[config.mk]
export PLATFORM = ihp-sg13g2
export DESIGN_NAME = reg32_write_arbiter
export DESIGN_NICKNAME = d
export VERILOG_FILES = /design/src/rtl/reg32_arb_pkg.sv /design/src/rtl/rr_arb3.sv /design/src/rtl/reg32_write_arbiter.sv
export SDC_FILE = /design/constraint.sdc
export NUM_CORES = 1
export LEC_CHECK = 0
export BUFFER_PORTS_ARGS = -buffer_cell sg13g2_buf_2
export CAP_MARGIN = 20
export CORE_MARGIN = 24
export CORE_UTILIZATION = 52
export DETAILED_ROUTE_END_ITERATION = 8
export PLACE_DENSITY = 0.9
export SYNTH_ARGS = -nofsm -noshare
export SYNTH_HDL_FRONTEND = slang
export SYNTH_HIERARCHICAL = 1
export SYNTH_SLANG_ARGS = --single-unit
[constraint.sdc]
create_clock -name clk -period 3.3 [get_ports clk]
set_input_delay 0.33 -clock clk [delete_from_list [all_inputs] [get_ports clk]]
set_output_delay 0.33 -clock clk [all_outputs]
set_load 0.1 [all_outputs]
[src/rtl/reg32_arb_pkg.sv]
// Shared types, constants and small decode helpers for the three-writer
// configuration-register arbiter.
package reg32_arb_pkg;

    localparam int unsigned NUM_REQ = 3;
    localparam int unsigned GNT_W   = 2;
    localparam logic [GNT_W-1:0] GNT_NONE = 2'd3;

    typedef enum logic [1:0] {
        IDLE  = 2'd0,
        WRITE = 2'd1,
        ACK   = 2'd2
    } state_e;

    // Request bit of requester idx; an out-of-range index reads as no request.
    function automatic logic req_bit(input logic [NUM_REQ-1:0] req_vec,
                                     input logic [GNT_W-1:0]   idx);
        logic bit_v;
        case (idx)
            2'd0:    bit_v = req_vec[0];
            2'd1:    bit_v = req_vec[1];
            2'd2:    bit_v = req_vec[2];
            default: bit_v = 1'b0;
        endcase
        return bit_v;
    endfunction

    function automatic logic [NUM_REQ-1:0] idx_onehot(input logic [GNT_W-1:0] idx);
        logic [NUM_REQ-1:0] oh_v;
        case (idx)
            2'd0:    oh_v = 3'b001;
            2'd1:    oh_v = 3'b010;
            2'd2:    oh_v = 3'b100;
            default: oh_v = 3'b000;
        endcase
        return oh_v;
    endfunction

endpackage

[src/rtl/rr_arb3.sv]
// Combinational round-robin picker for three requesters; search starts at the
// requester following the last winner.
module rr_arb3
    import reg32_arb_pkg::*;
(
    input  logic [NUM_REQ-1:0] req_i,
    input  logic [GNT_W-1:0]   rr_last_i,
    output logic               gnt_valid_o,
    output logic [GNT_W-1:0]   gnt_idx_o
);

    logic [GNT_W-1:0] ord0_s;
    logic [GNT_W-1:0] ord1_s;
    logic [GNT_W-1:0] ord2_s;

    // Priority order derived from the last winner.
    always_comb begin
        case (rr_last_i)
            2'd0: begin
                ord0_s = 2'd1;
                ord1_s = 2'd2;
                ord2_s = 2'd0;
            end
            2'd1: begin
                ord0_s = 2'd2;
                ord1_s = 2'd0;
                ord2_s = 2'd1;
            end
            default: begin
                ord0_s = 2'd0;
                ord1_s = 2'd1;
                ord2_s = 2'd2;
            end
        endcase
    end

    // First requesting index in priority order wins.
    always_comb begin
        gnt_valid_o = |req_i;
        gnt_idx_o   = GNT_NONE;
        if (req_bit(req_i, ord0_s)) begin
            gnt_idx_o = ord0_s;
        end else if (req_bit(req_i, ord1_s)) begin
            gnt_idx_o = ord1_s;
        end else if (req_bit(req_i, ord2_s)) begin
            gnt_idx_o = ord2_s;
        end else begin
            gnt_idx_o = GNT_NONE;
        end
    end

endmodule

[src/rtl/reg32_write_arbiter.sv]
// Round-robin arbitrated write port for one shared configuration register:
// grant, commit and a one-cycle ack per transaction, with an external lockout.
module reg32_write_arbiter
    import reg32_arb_pkg::*;
#(
    parameter int unsigned          WIDTH   = 32,
    parameter logic [WIDTH-1:0]     RST_VAL = '0,
    parameter int unsigned          CNT_W   = 8
) (
    input  logic             clk,
    input  logic             rst,
    input  logic             req0,
    input  logic             req1,
    input  logic             req2,
    input  logic [WIDTH-1:0] data0,
    input  logic [WIDTH-1:0] data1,
    input  logic [WIDTH-1:0] data2,
    input  logic             busy_in,
    output logic             ack0,
    output logic             ack1,
    output logic             ack2,
    output logic [WIDTH-1:0] reg_out,
    output logic             busy_out,
    output logic [GNT_W-1:0] grant_id,
    output logic [CNT_W-1:0] wr_count
);

    state_e             state_q,   state_d;
    logic [WIDTH-1:0]   reg_q,     reg_d;
    logic [NUM_REQ-1:0] ack_q,     ack_d;
    logic               busy_q,    busy_d;
    logic [GNT_W-1:0]   gnt_q,     gnt_d;
    logic [CNT_W-1:0]   cnt_q,     cnt_d;
    logic [GNT_W-1:0]   rr_last_q, rr_last_d;

    logic [NUM_REQ-1:0] req_vec_s;
    logic               arb_valid_s;
    logic [GNT_W-1:0]   arb_idx_s;
    logic [WIDTH-1:0]   data_sel_s;

    assign req_vec_s = {req2, req1, req0};

    rr_arb3 u_rr_arb3 (
        .req_i       (req_vec_s),
        .rr_last_i   (rr_last_q),
        .gnt_valid_o (arb_valid_s),
        .gnt_idx_o   (arb_idx_s)
    );

    // Write data of the currently granted requester.
    always_comb begin
        case (gnt_q)
            2'd0:    data_sel_s = data0;
            2'd1:    data_sel_s = data1;
            2'd2:    data_sel_s = data2;
            default: data_sel_s = '0;
        endcase
    end

    // Next-state and registered-output logic; ack defaults low so it pulses.
    always_comb begin
        state_d   = state_q;
        reg_d     = reg_q;
        ack_d     = 3'b000;
        busy_d    = busy_q;
        gnt_d     = gnt_q;
        cnt_d     = cnt_q;
        rr_last_d = rr_last_q;
        case (state_q)
            IDLE: begin
                if (!busy_in && arb_valid_s) begin
                    state_d   = WRITE;
                    gnt_d     = arb_idx_s;
                    busy_d    = 1'b1;
                    rr_last_d = arb_idx_s;
                end else begin
                    state_d   = IDLE;
                end
            end
            WRITE: begin
                // busy_in is deliberately not consulted: a grant always finishes.
                if (req_bit(req_vec_s, gnt_q)) begin
                    state_d = ACK;
                    reg_d   = data_sel_s;
                    ack_d   = idx_onehot(gnt_q);
                    cnt_d   = cnt_q + {{(CNT_W-1){1'b0}}, 1'b1};
                end else begin
                    state_d = IDLE;
                    busy_d  = 1'b0;
                    gnt_d   = GNT_NONE;
                end
            end
            ACK: begin
                state_d = IDLE;
                busy_d  = 1'b0;
                gnt_d   = GNT_NONE;
            end
            default: begin
                state_d = IDLE;
                busy_d  = 1'b0;
                gnt_d   = GNT_NONE;
            end
        endcase
    end

    // State and output registers.
    always_ff @(posedge clk or posedge rst) begin
        if (rst) begin
            state_q   <= IDLE;
            reg_q     <= RST_VAL;
            ack_q     <= 3'b000;
            busy_q    <= 1'b0;
            gnt_q     <= GNT_NONE;
            cnt_q     <= '0;
            rr_last_q <= 2'd2;
        end else begin
            state_q   <= state_d;
            reg_q     <= reg_d;
            ack_q     <= ack_d;
            busy_q    <= busy_d;
            gnt_q     <= gnt_d;
            cnt_q     <= cnt_d;
            rr_last_q <= rr_last_d;
        end
    end

    assign ack0     = ack_q[0];
    assign ack1     = ack_q[1];
    assign ack2     = ack_q[2];
    assign reg_out  = reg_q;
    assign busy_out = busy_q;
    assign grant_id = gnt_q;
    assign wr_count = cnt_q;

endmodule

==> metrics.yaml, run 1 <==
drcViolationCount: 0
grt_overflow_total: 0
reg2reg_to: "reg_out[9]"
cpMaxStageDelayCell: "dfrbpq_1"
yosys_most_used_dff: "dfrbpq_1"
netlist_top_cells_area: "dfrbpq_1 49%, mux2_1 12%, o21ai_1 7.1%"
worst-endpoint-arrival_ns: 1.81
first_global_vias: 2784
final_area_um2: 6520
n_fill_cell: 444
antenna_found_initial: 0
cts.sinks: 50
cts_resized: 0
holdCritPathClass: "register to register"
die_height_um: 146
floorplan.initialDensity: 0.539
ys_types: 27
crit_path_max_incr_delay_ns: 0.25
final_cells: 465
place_area_um2: 6360
numCtsBuffers: 9
drive_gt1_frac: 0.344
setup_ws_ns: 1.60
ys_ff_latch: 50
ff2ff_path_depth: 8
status: "finished clean"
cts_max_level: 3
synth_top_area_frac: 0.491
timing.hold.ws_ns: 0.285
synthToLayoutAreaGrowth_pct: 30.7
root_buffer: "buf_4"
cp.required_ns: 3.41
end_kind: "register"
critical_path.top_delay_family: "buffers and inverters"
whs_path_depth: 1
path_cells: "buf_1 -> buf_1 -> buf_1 -> buf_1 -> buf_1 -> mux2_1 -> a22oi_1 -> o21ai_1"
post_cts.repair.setup_buffers: 0
grt_usage: 0.0815
place_inst: 450
critPathKind: "register to register"
final_max_slew_viol_count: 0
wl_um: 12900
finalCritPeriodShare: 0.515
power_mw: 2.81
yosysMostFrequentCell: "dfrbpq_1"
diodes: 0
grt_pass1_wl_um: 19100
setup_viol_count_final: 0
syn-cell-area_um2: 4990
synth_area_leader_cell: "dfrbpq_1"
io_pins: 148
crit_top_cell: "buf_1"
tritoncts: "done"
max_freq_mhz: 588
dieArea_um2: 21300
core-area_um2: 9250
rsz0062_at_grt: "no"
layout.nets: 563
critical_path.max_fanout: 8
vias: 2642
wl_per_cell_um: 27.7
vias_per_cell: 5.68
rows: 25
hold_viol: 0
ys_top_cells_by_count: "50 x dfrbpq_1, 39 x nand2_1, 39 x o21ai_1"
reg2reg_slack_ns: 1.60
postRouteAntennaNets: 0
hp-start: "wr_count[7]"
yosysSeqAreaShare: 0.491
setup_tns_ns: 0
gp_congestion: 0.594
cts_max_path_buffers: 2
holdBufCountCts: 0
clk_latency_ns: 0.23
min_to: "wr_count[7]"
syn_area_per_cell_um2: 17.3
post-dp-hpwl_um: 10900
max_cap_violations: 0
r2r-start: "grant_id[1]"
worst-path-buf-inv: 5
period_minus_slack_ns: 1.70
cts.clk_slew.worst_paths_ns: 0.05
skew_ns: 0.00681
first_pass_iters: 4
yosys_warnings: 4
fin_util: 0.705
first_iter_violations: 239
grt_max_degree: 9
ir_drop_v: 0.00612
dpl_worst_slack_ns: 1.63
taps: 0
numPortBuffers: 147
slew-limit-headroom: 0.907
worst_pin_slew_ns: 0.234
synth_cells: 288
p_leak_nw: 215
die_w_um: 146
critPathLaunchType: "register"
power.density_nw_per_um2: 430
drv_fanout: 0
syn_nets: 390
per-layer routing:
metal | track usage | wire [um]
Metal5 | 0 | 0
Metal4 | 0 | 277
Metal3 | 0.124 | 5660
Metal2 | 0.212 | 6920
layout make-up:
cell class	instances	area [um2]	area share
Inverter	7	39.9	0.00612
Timing Repair Buffer	185	1610	0.247
Clock buffer	9	131	0.0200
Clock inverter	6	32.7	0.00501
Multi-Input combinational cell	208	2260	0.346
Sequential cell	50	2450	0.376
where the power goes:
part / switching (mW) / internal (mW)
logic: 1.03 / 0.344
clock network: 0.130 / 0.106
registers: 0.0789 / 1.12
flip-flops by register name, indices dropped and copies added (netlist names):
name and flops:
state_q 2, reg_out 32, rr_last_q 2, grant_id 2, wr_count 8, ack_q 3, busy_out 1
cell usage in the layout (no fill, tap or decap), types with 3 or more instances in the layout:
| cell | netlist | routed |
|---|---|---|
| a22oi_1 | 32 | 32 |
| buf_1 | 12 | 38 |
| buf_2 | 4 | 147 |
| buf_4 | 5 | 9 |
| dfrbpq_1 | 50 | 50 |
| inv_1 | 6 | 12 |
| mux2_1 | 34 | 34 |
| nand2_1 | 39 | 39 |
| nand3_1 | 3 | 3 |
| nor2_1 | 5 | 5 |
| nor2b_1 | 34 | 34 |
| o21ai_1 | 39 | 39 |
| xnor2_1 | 6 | 6 |
cell families after synthesis:
| family | synth area share |
|---|---|
| AND/OR/NAND/NOR | 0.160 |
| buffers and inverters | 0.0567 |
| multiplexers | 0.124 |
| flip-flops | 0.491 |
| AO/OA/AOI/OAI | 0.146 |
| XOR/XNOR | 0.0233 |
how the worst max path moves through the flow:
stage | from | end | cells past startpoint
final | grant_id[1] | reg_out[9] | 8
after global routing | grant_id[1] | reg_out[9] | 9
after CTS | grant_id[1] | reg_out[9] | 8
after detailed placement | grant_id[1] | reg_out[9] | 8
after global placement | grant_id[1] | reg_out[12] | 9
after floorplan | rst | ack_q[0] | 1
No activity file was read; power rests on OpenSTA's default activity.
==> run 2: changes to the inputs <==
--- a/config.mk
+++ b/config.mk
@@ -8,9 +8,9 @@
 export BUFFER_PORTS_ARGS = -buffer_cell sg13g2_buf_2
 export CAP_MARGIN = 20
 export CORE_MARGIN = 24
-export CORE_UTILIZATION = 52
+export CORE_UTILIZATION = 48
 export DETAILED_ROUTE_END_ITERATION = 8
-export PLACE_DENSITY = 0.9
+export PLACE_DENSITY = 0.84
 export SYNTH_ARGS = -nofsm -noshare
 export SYNTH_HDL_FRONTEND = slang
 export SYNTH_HIERARCHICAL = 1
==> constraint.sdc (replaced) <==
create_clock -name clk -period 1.6 [get_ports clk]
set_input_delay 0.16 -clock clk [delete_from_list [all_inputs] [get_ports clk]]
set_output_delay 0.16 -clock clk [all_outputs]
set_load 0.1 [all_outputs]
==> metrics.yaml, run 2 (same netlist as run 1, synthesis figures left out) <==
register_area_um2: 2450  # unchanged
cts.sinks: 50  # unchanged
diodes: 0  # unchanged
largest_reg_flops: 32  # unchanged
setup_tns_ns: 0  # unchanged
slew-limit-headroom: 0.904  # -0.00202
wl_per_cell_um: 28.0  # +1.1%
power.density_nw_per_um2: 882  # +110%
finalCritPeriodShare: 0.843  # +0.327
holdBufCountCts: 0  # unchanged
cp.required_ns: 1.70  # -1.71 ns
max_cap_violations: 0  # unchanged
max_freq_mhz: 742  # +26%
crit_end: "reg_out[16]"
crit_start: "grant_id[1]"
vias_per_cell: 5.57  # -1.9%
vias: 2614  # -1.1%
grt_pass1_wl_um: 19100  # -0.15%
grt_overflow_total: 0  # unchanged
io_pins: 148  # unchanged
end_kind: "register"
postRouteAntennaNets: 0  # unchanged
r2r-start: "grant_id[1]"
fin_util: 0.655  # -0.0492
numCtsBuffers: 9  # unchanged
root_buffer: "buf_4"
taps: 0  # unchanged
cpMaxStageDelayCell: "dfrbpq_1"
drive_gt1_frac: 0.348  # +0.00346
mostFrequentLayoutCells: "150 x buf_2, 50 x dfrbpq_1, 39 x nand2_1, 39 x o21ai_1, 39 x buf_1"
gp_congestion: 0.582  # -1.9%
dpl_worst_slack_ns: 0.255  # -1.37 ns
crit_top_cell: "buf_1"
floorplan.initialDensity: 0.499  # -0.0403
hold_viol: 0  # unchanged
multiInputGateArea_um2: 2260  # unchanged
cts_max_path_buffers: 2  # unchanged
drcViolationCount: 0  # unchanged
status: "finished clean"
path_cells: "nand2b_1 -> a21o_1 -> nor2b_2 -> buf_1 -> buf_2 -> buf_1 -> nand2_1 -> o21ai_1"
drv_fanout: 0  # unchanged
critical_path.top_delay_family: "buffers and inverters"
worst-path-buf-inv: 3  # -2
post_cts.repair.setup_buffers: 0  # unchanged
n_fill_cell: 532  # +20%
critical_path.max_fanout: 8  # unchanged
grt_max_degree: 9  # unchanged
rows: 26  # +4.0%
die_height_um: 150  # +2.7%
worst-endpoint-arrival_ns: 1.44  # -0.37 ns
cts_max_level: 3  # unchanged
hp-start: "req0"
worst_pin_slew_ns: 0.239  # +0.00506 ns
synthToLayoutAreaGrowth_pct: 31.3
first_pass_iters: 4  # unchanged
cts_resized: 0  # unchanged
reg2reg_slack_ns: 0.25  # -1.35 ns
wl_um: 13100  # +2.0%
reg2reg_to: "reg_out[16]"
p_leak_nw: 253  # +18%
antenna_found_initial: 0  # unchanged
layout.nets: 567  # +0.71%
dieArea_um2: 22500  # +5.6%
ff2ff_path_depth: 8  # unchanged
clk_latency_ns: 0.23  # about the same
grt_usage: 0.0784  # -0.00305
ir_drop_v: 0.00970  # +58%
die_w_um: 150  # +2.7%
final_common_cell: "buf_2"
numPortBuffers: 147  # unchanged
setup_ws_ns: 0.252  # -1.35 ns
cts.clk_slew.worst_paths_ns: 0.05  # about the same
period_minus_slack_ns: 1.35  # -0.352 ns
tritoncts: "done"
first_global_vias: 2694  # -3.2%
skew_ns: 0.00691  # +0.0000997 ns
core-area_um2: 10000  # +8.1%
critPathKind: "register to register"
crit_path_max_incr_delay_ns: 0.23  # -0.02 ns
setup_viol_count_final: 0  # unchanged
critPathLaunchType: "register"
first_iter_violations: 159  # -33%
cp.depth: 8  # unchanged
post-dp-hpwl_um: 11400  # +4.8%
final_max_slew_viol_count: 0  # unchanged
rsz0062_at_grt: "no"
holdCritPathClass: "primary input to register"
==> run 2: through the flow <==
| step | instance area, um2 | cells | total power [mW] | hold slack, ns |
|---|---|---|---|---|
| 6_report | 6550 | 469 | 5.78 | 0.119 |
| 5_1_grt | 6550 | 469 | 6.05 | 0.0991 |
| 4_1_cts | 6550 | 469 | 5.82 | 0.103 |
| 3_5_place_dp | 6390 | 454 | 5.33 | 0.269 |
| 3_3_place_gp | 6380 | 452 | 5.26 | 0.267 |
| 2_1_floorplan | 4990 | 288 | 4.69 | 0.253 |
==> run 2: worst min-delay path, cell delays in order <==
cell and delay, ns:
buf_2 0.08, nand2_1 0.05, nor2_1 0.03
==> run 2: per-layer routing <==
layer | up-vias | part of all wire | global-route usage | wire length [um]
Metal3 | 49 | 0.41 | 0.114 | 5430
Metal1 | 1404 | - | - | -
Metal4 | 0 | 0.016 | 0 | 208
Metal5 | - | 0 | 0 | 0
Metal2 | 1161 | 0.57 | 0.212 | 7480
==> run 2: worst min path at each step <==
stage | end | slack (ns) | depth (start not counted)
floorplan | ack_q[0] | 0.25 | 2
global placement | wr_count[7] | 0.27 | 1
detailed placement | wr_count[7] | 0.27 | 1
CTS | ack_q[0] | 0.10 | 3
global route | ack_q[0] | 0.1 | 3
finish | ack_q[0] | 0.12 | 3
==> run 2: layout make-up <==
type	instances	area share
Clock inverter	6	0.00498
Sequential cell	50	0.374
Timing Repair Buffer	189	0.251
Clock buffer	9	0.0199
Multi-Input combinational cell	208	0.344
Inverter	7	0.00609
==> run 2: where the power goes <==
part           switching [mW]  internal (mW)
registers               0.163           2.30
clock network           0.270          0.219
logic                    2.11          0.716
==> run 3: changes to the inputs <==
==> constraint.sdc (replaced) <==
create_clock -name clk -period 1.3 [get_ports clk]
set_input_delay 0.13 -clock clk [delete_from_list [all_inputs] [get_ports clk]]
set_output_delay 0.13 -clock clk [all_outputs]
set_load 0.1 [all_outputs]
==> metrics.yaml, run 3 (same netlist as run 1, synthesis figures left out) <==
drive_gt1_frac: 0.359  # +0.0119
setup_viol_count_final: 0  # unchanged
seqPwrFrac: 0.427  # about the same
post-dp-hpwl_um: 11000  # -3.4%
final_common_cell: "buf_2"
place_inst: 455  # +0.22%
critical_path.max_fanout: 8  # unchanged
core-area_um2: 10000  # unchanged
die_w_um: 150  # unchanged
rows: 26  # unchanged
holdBufCountCts: 0  # unchanged
max_freq_mhz: 829  # +12%
io_pins: 148  # unchanged
reg2reg_slack_ns: 0.09  # -0.16 ns
worst_pin_slew_ns: 0.231  # -0.00894 ns
largest_reg_flops: 32  # unchanged
vias_per_cell: 5.48  # -1.8%
critPathLaunchType: "register"
floorplan.initialDensity: 0.499  # unchanged
first_pass_iters: 4  # unchanged
cts.clk_slew.worst_paths_ns: 0.05  # about the same
worst-endpoint-arrival_ns: 1.31  # -0.13 ns
p_int_mw: 4.00  # +24%
mostFrequentLayoutCells: "156 x buf_2, 50 x dfrbpq_1, 39 x nand2_1, 39 x o21ai_1, 36 x buf_1"
power_mw: 7.12  # +23%
antenna_found_initial: 0  # unchanged
p_sw_frac: 0.438  # -0.00214
numCtsBuffers: 9  # unchanged
clk_latency_ns: 0.22  # about the same
final_max_slew_viol_count: 0  # unchanged
final_cells: 473  # +0.85%
tritoncts: "done"
first_iter_violations: 167  # +5.0%
hold_viol: 0  # unchanged
worst-path-buf-inv: 3  # unchanged
skew_ns: 0.00325  # -0.00366 ns
path_cells: "buf_2 -> buf_1 -> buf_1 -> mux2_1 -> a22oi_1 -> o21ai_1"
wl_per_cell_um: 26.9  # -3.9%
dieArea_um2: 22500  # unchanged
fin_util: 0.660  # +0.00472
place_area_um2: 6400  # +0.23%
grt_usage: 0.0751  # -0.00339
period_minus_slack_ns: 1.21  # -0.142 ns
taps: 0  # unchanged
vias: 2590  # -0.92%
cts.sinks: 50  # unchanged
critPathKind: "register to register"
cp.required_ns: 1.41  # -0.29 ns
wl_um: 12700  # -3.0%
drcViolationCount: 0  # unchanged
grt_max_degree: 9  # unchanged
grt_pass1_wl_um: 18400  # -3.7%
numPortBuffers: 147  # unchanged
grt_overflow_total: 0  # unchanged
cts_max_path_buffers: 2  # unchanged
synthToLayoutAreaGrowth_pct: 32.3
crit_path_max_incr_delay_ns: 0.24  # about the same
rsz0062_at_grt: "no"
ir_drop_v: 0.00854  # -12%
crit_top_cell: "buf_1"
postRouteAntennaNets: 0  # unchanged
root_buffer: "buf_4"
p_clk_frac: 0.083  # -0.002
drv_fanout: 0  # unchanged
max_cap_violations: 0  # unchanged
layout.nets: 571  # +0.71%
end_kind: "register"
power.density_nw_per_um2: 1080  # +22%
cpMaxStageDelayCell: "dfrbpq_1"
final_area_um2: 6600  # +0.72%
power_frac_comb: 0.489  # about the same
diodes: 0  # unchanged
holdCritPathClass: "primary input to register"
p_leak_nw: 257  # +1.7%
finalCritPeriodShare: 0.928  # +0.0849
setup_tns_ns: 0  # unchanged
slew-limit-headroom: 0.908  # +0.00356
critical_path.top_delay_family: "buffers and inverters"
n_fill_cell: 490  # -7.9%
cts_max_level: 3  # unchanged
status: "finished clean"
power_switching_mw: 3.12  # +23%
die_height_um: 150  # unchanged
gp_congestion: 0.577  # -0.93%
first_global_vias: 2651  # -1.6%
## run 3: cell types whose count changed in the layout (fill, tap and decap cells not counted), sizes merged
cell / before / now
buf: 198 / 202
## run 3: layout make-up
cell class	instances	area (um2)	area share
Clock buffer	9	131	0.0198
Clock inverter	6	32.7	0.00495
Inverter	7	39.9	0.00605
Multi-Input combinational cell	208	2260	0.342
Sequential cell	50	2450	0.371
Timing Repair Buffer	193	1690	0.256
## run 3: worst min-delay path, delay by kind of cell
kind | cells | cell delay [ns]
AND/OR/NAND/NOR | 2 | 0.08
buffers and inverters | 1 | 0.08
## run 3: power groups by stage
stage	registers [mW]	logic [mW]	clock network, mW
final	3.05	3.49	0.594
after global routing	3.10	3.68	0.674
after CTS	3.05	3.50	0.609
after detailed placement	3.07	3.50	0
after global placement	3.06	3.45	0
after floorplan	4.68	1.09	0
## run 3: per-layer routing
metal / track usage / vias up / wire length [um]
Metal5: 0 / - / 0
Metal4: 0 / 0 / 291
Metal1: - / 1406 / -
Metal3: 0.114 / 41 / 5460
Metal2: 0.195 / 1143 / 6960
## run 3: timing repair
item | 4_1_cts | 5_1_grt
gates resized for setup | 0 | 4
setup buffers | 0 | 3
endpoints found under the hold margin | 0 | 0
setup endpoints to repair | 0 | 15
## run 3: per-stage QoR
stage                     setup WS (ns)  hold slack, ns
final                            0.0940          0.0910
after global routing             0.0164          0.0656
after CTS                        0.0620          0.0798
after detailed placement         0.0807           0.275
after global placement            0.126           0.267
after floorplan                  0.0412           0.223
## run 3: worst paths after layout
check / endpoint / startpoint / depth (start not counted)
min in group asynchronous: reg_out[13] / rst / 2
setup reg to reg: reg_out[30] / grant_id[1] / 6
hold reg to reg: reg_out[12] / reg_out[12] / 2
setup / recovery: reg_out[30] / grant_id[1] / 6
hold / removal: ack_q[0] / req0 / 3
max in group asynchronous: reg_out[23] / rst / 4
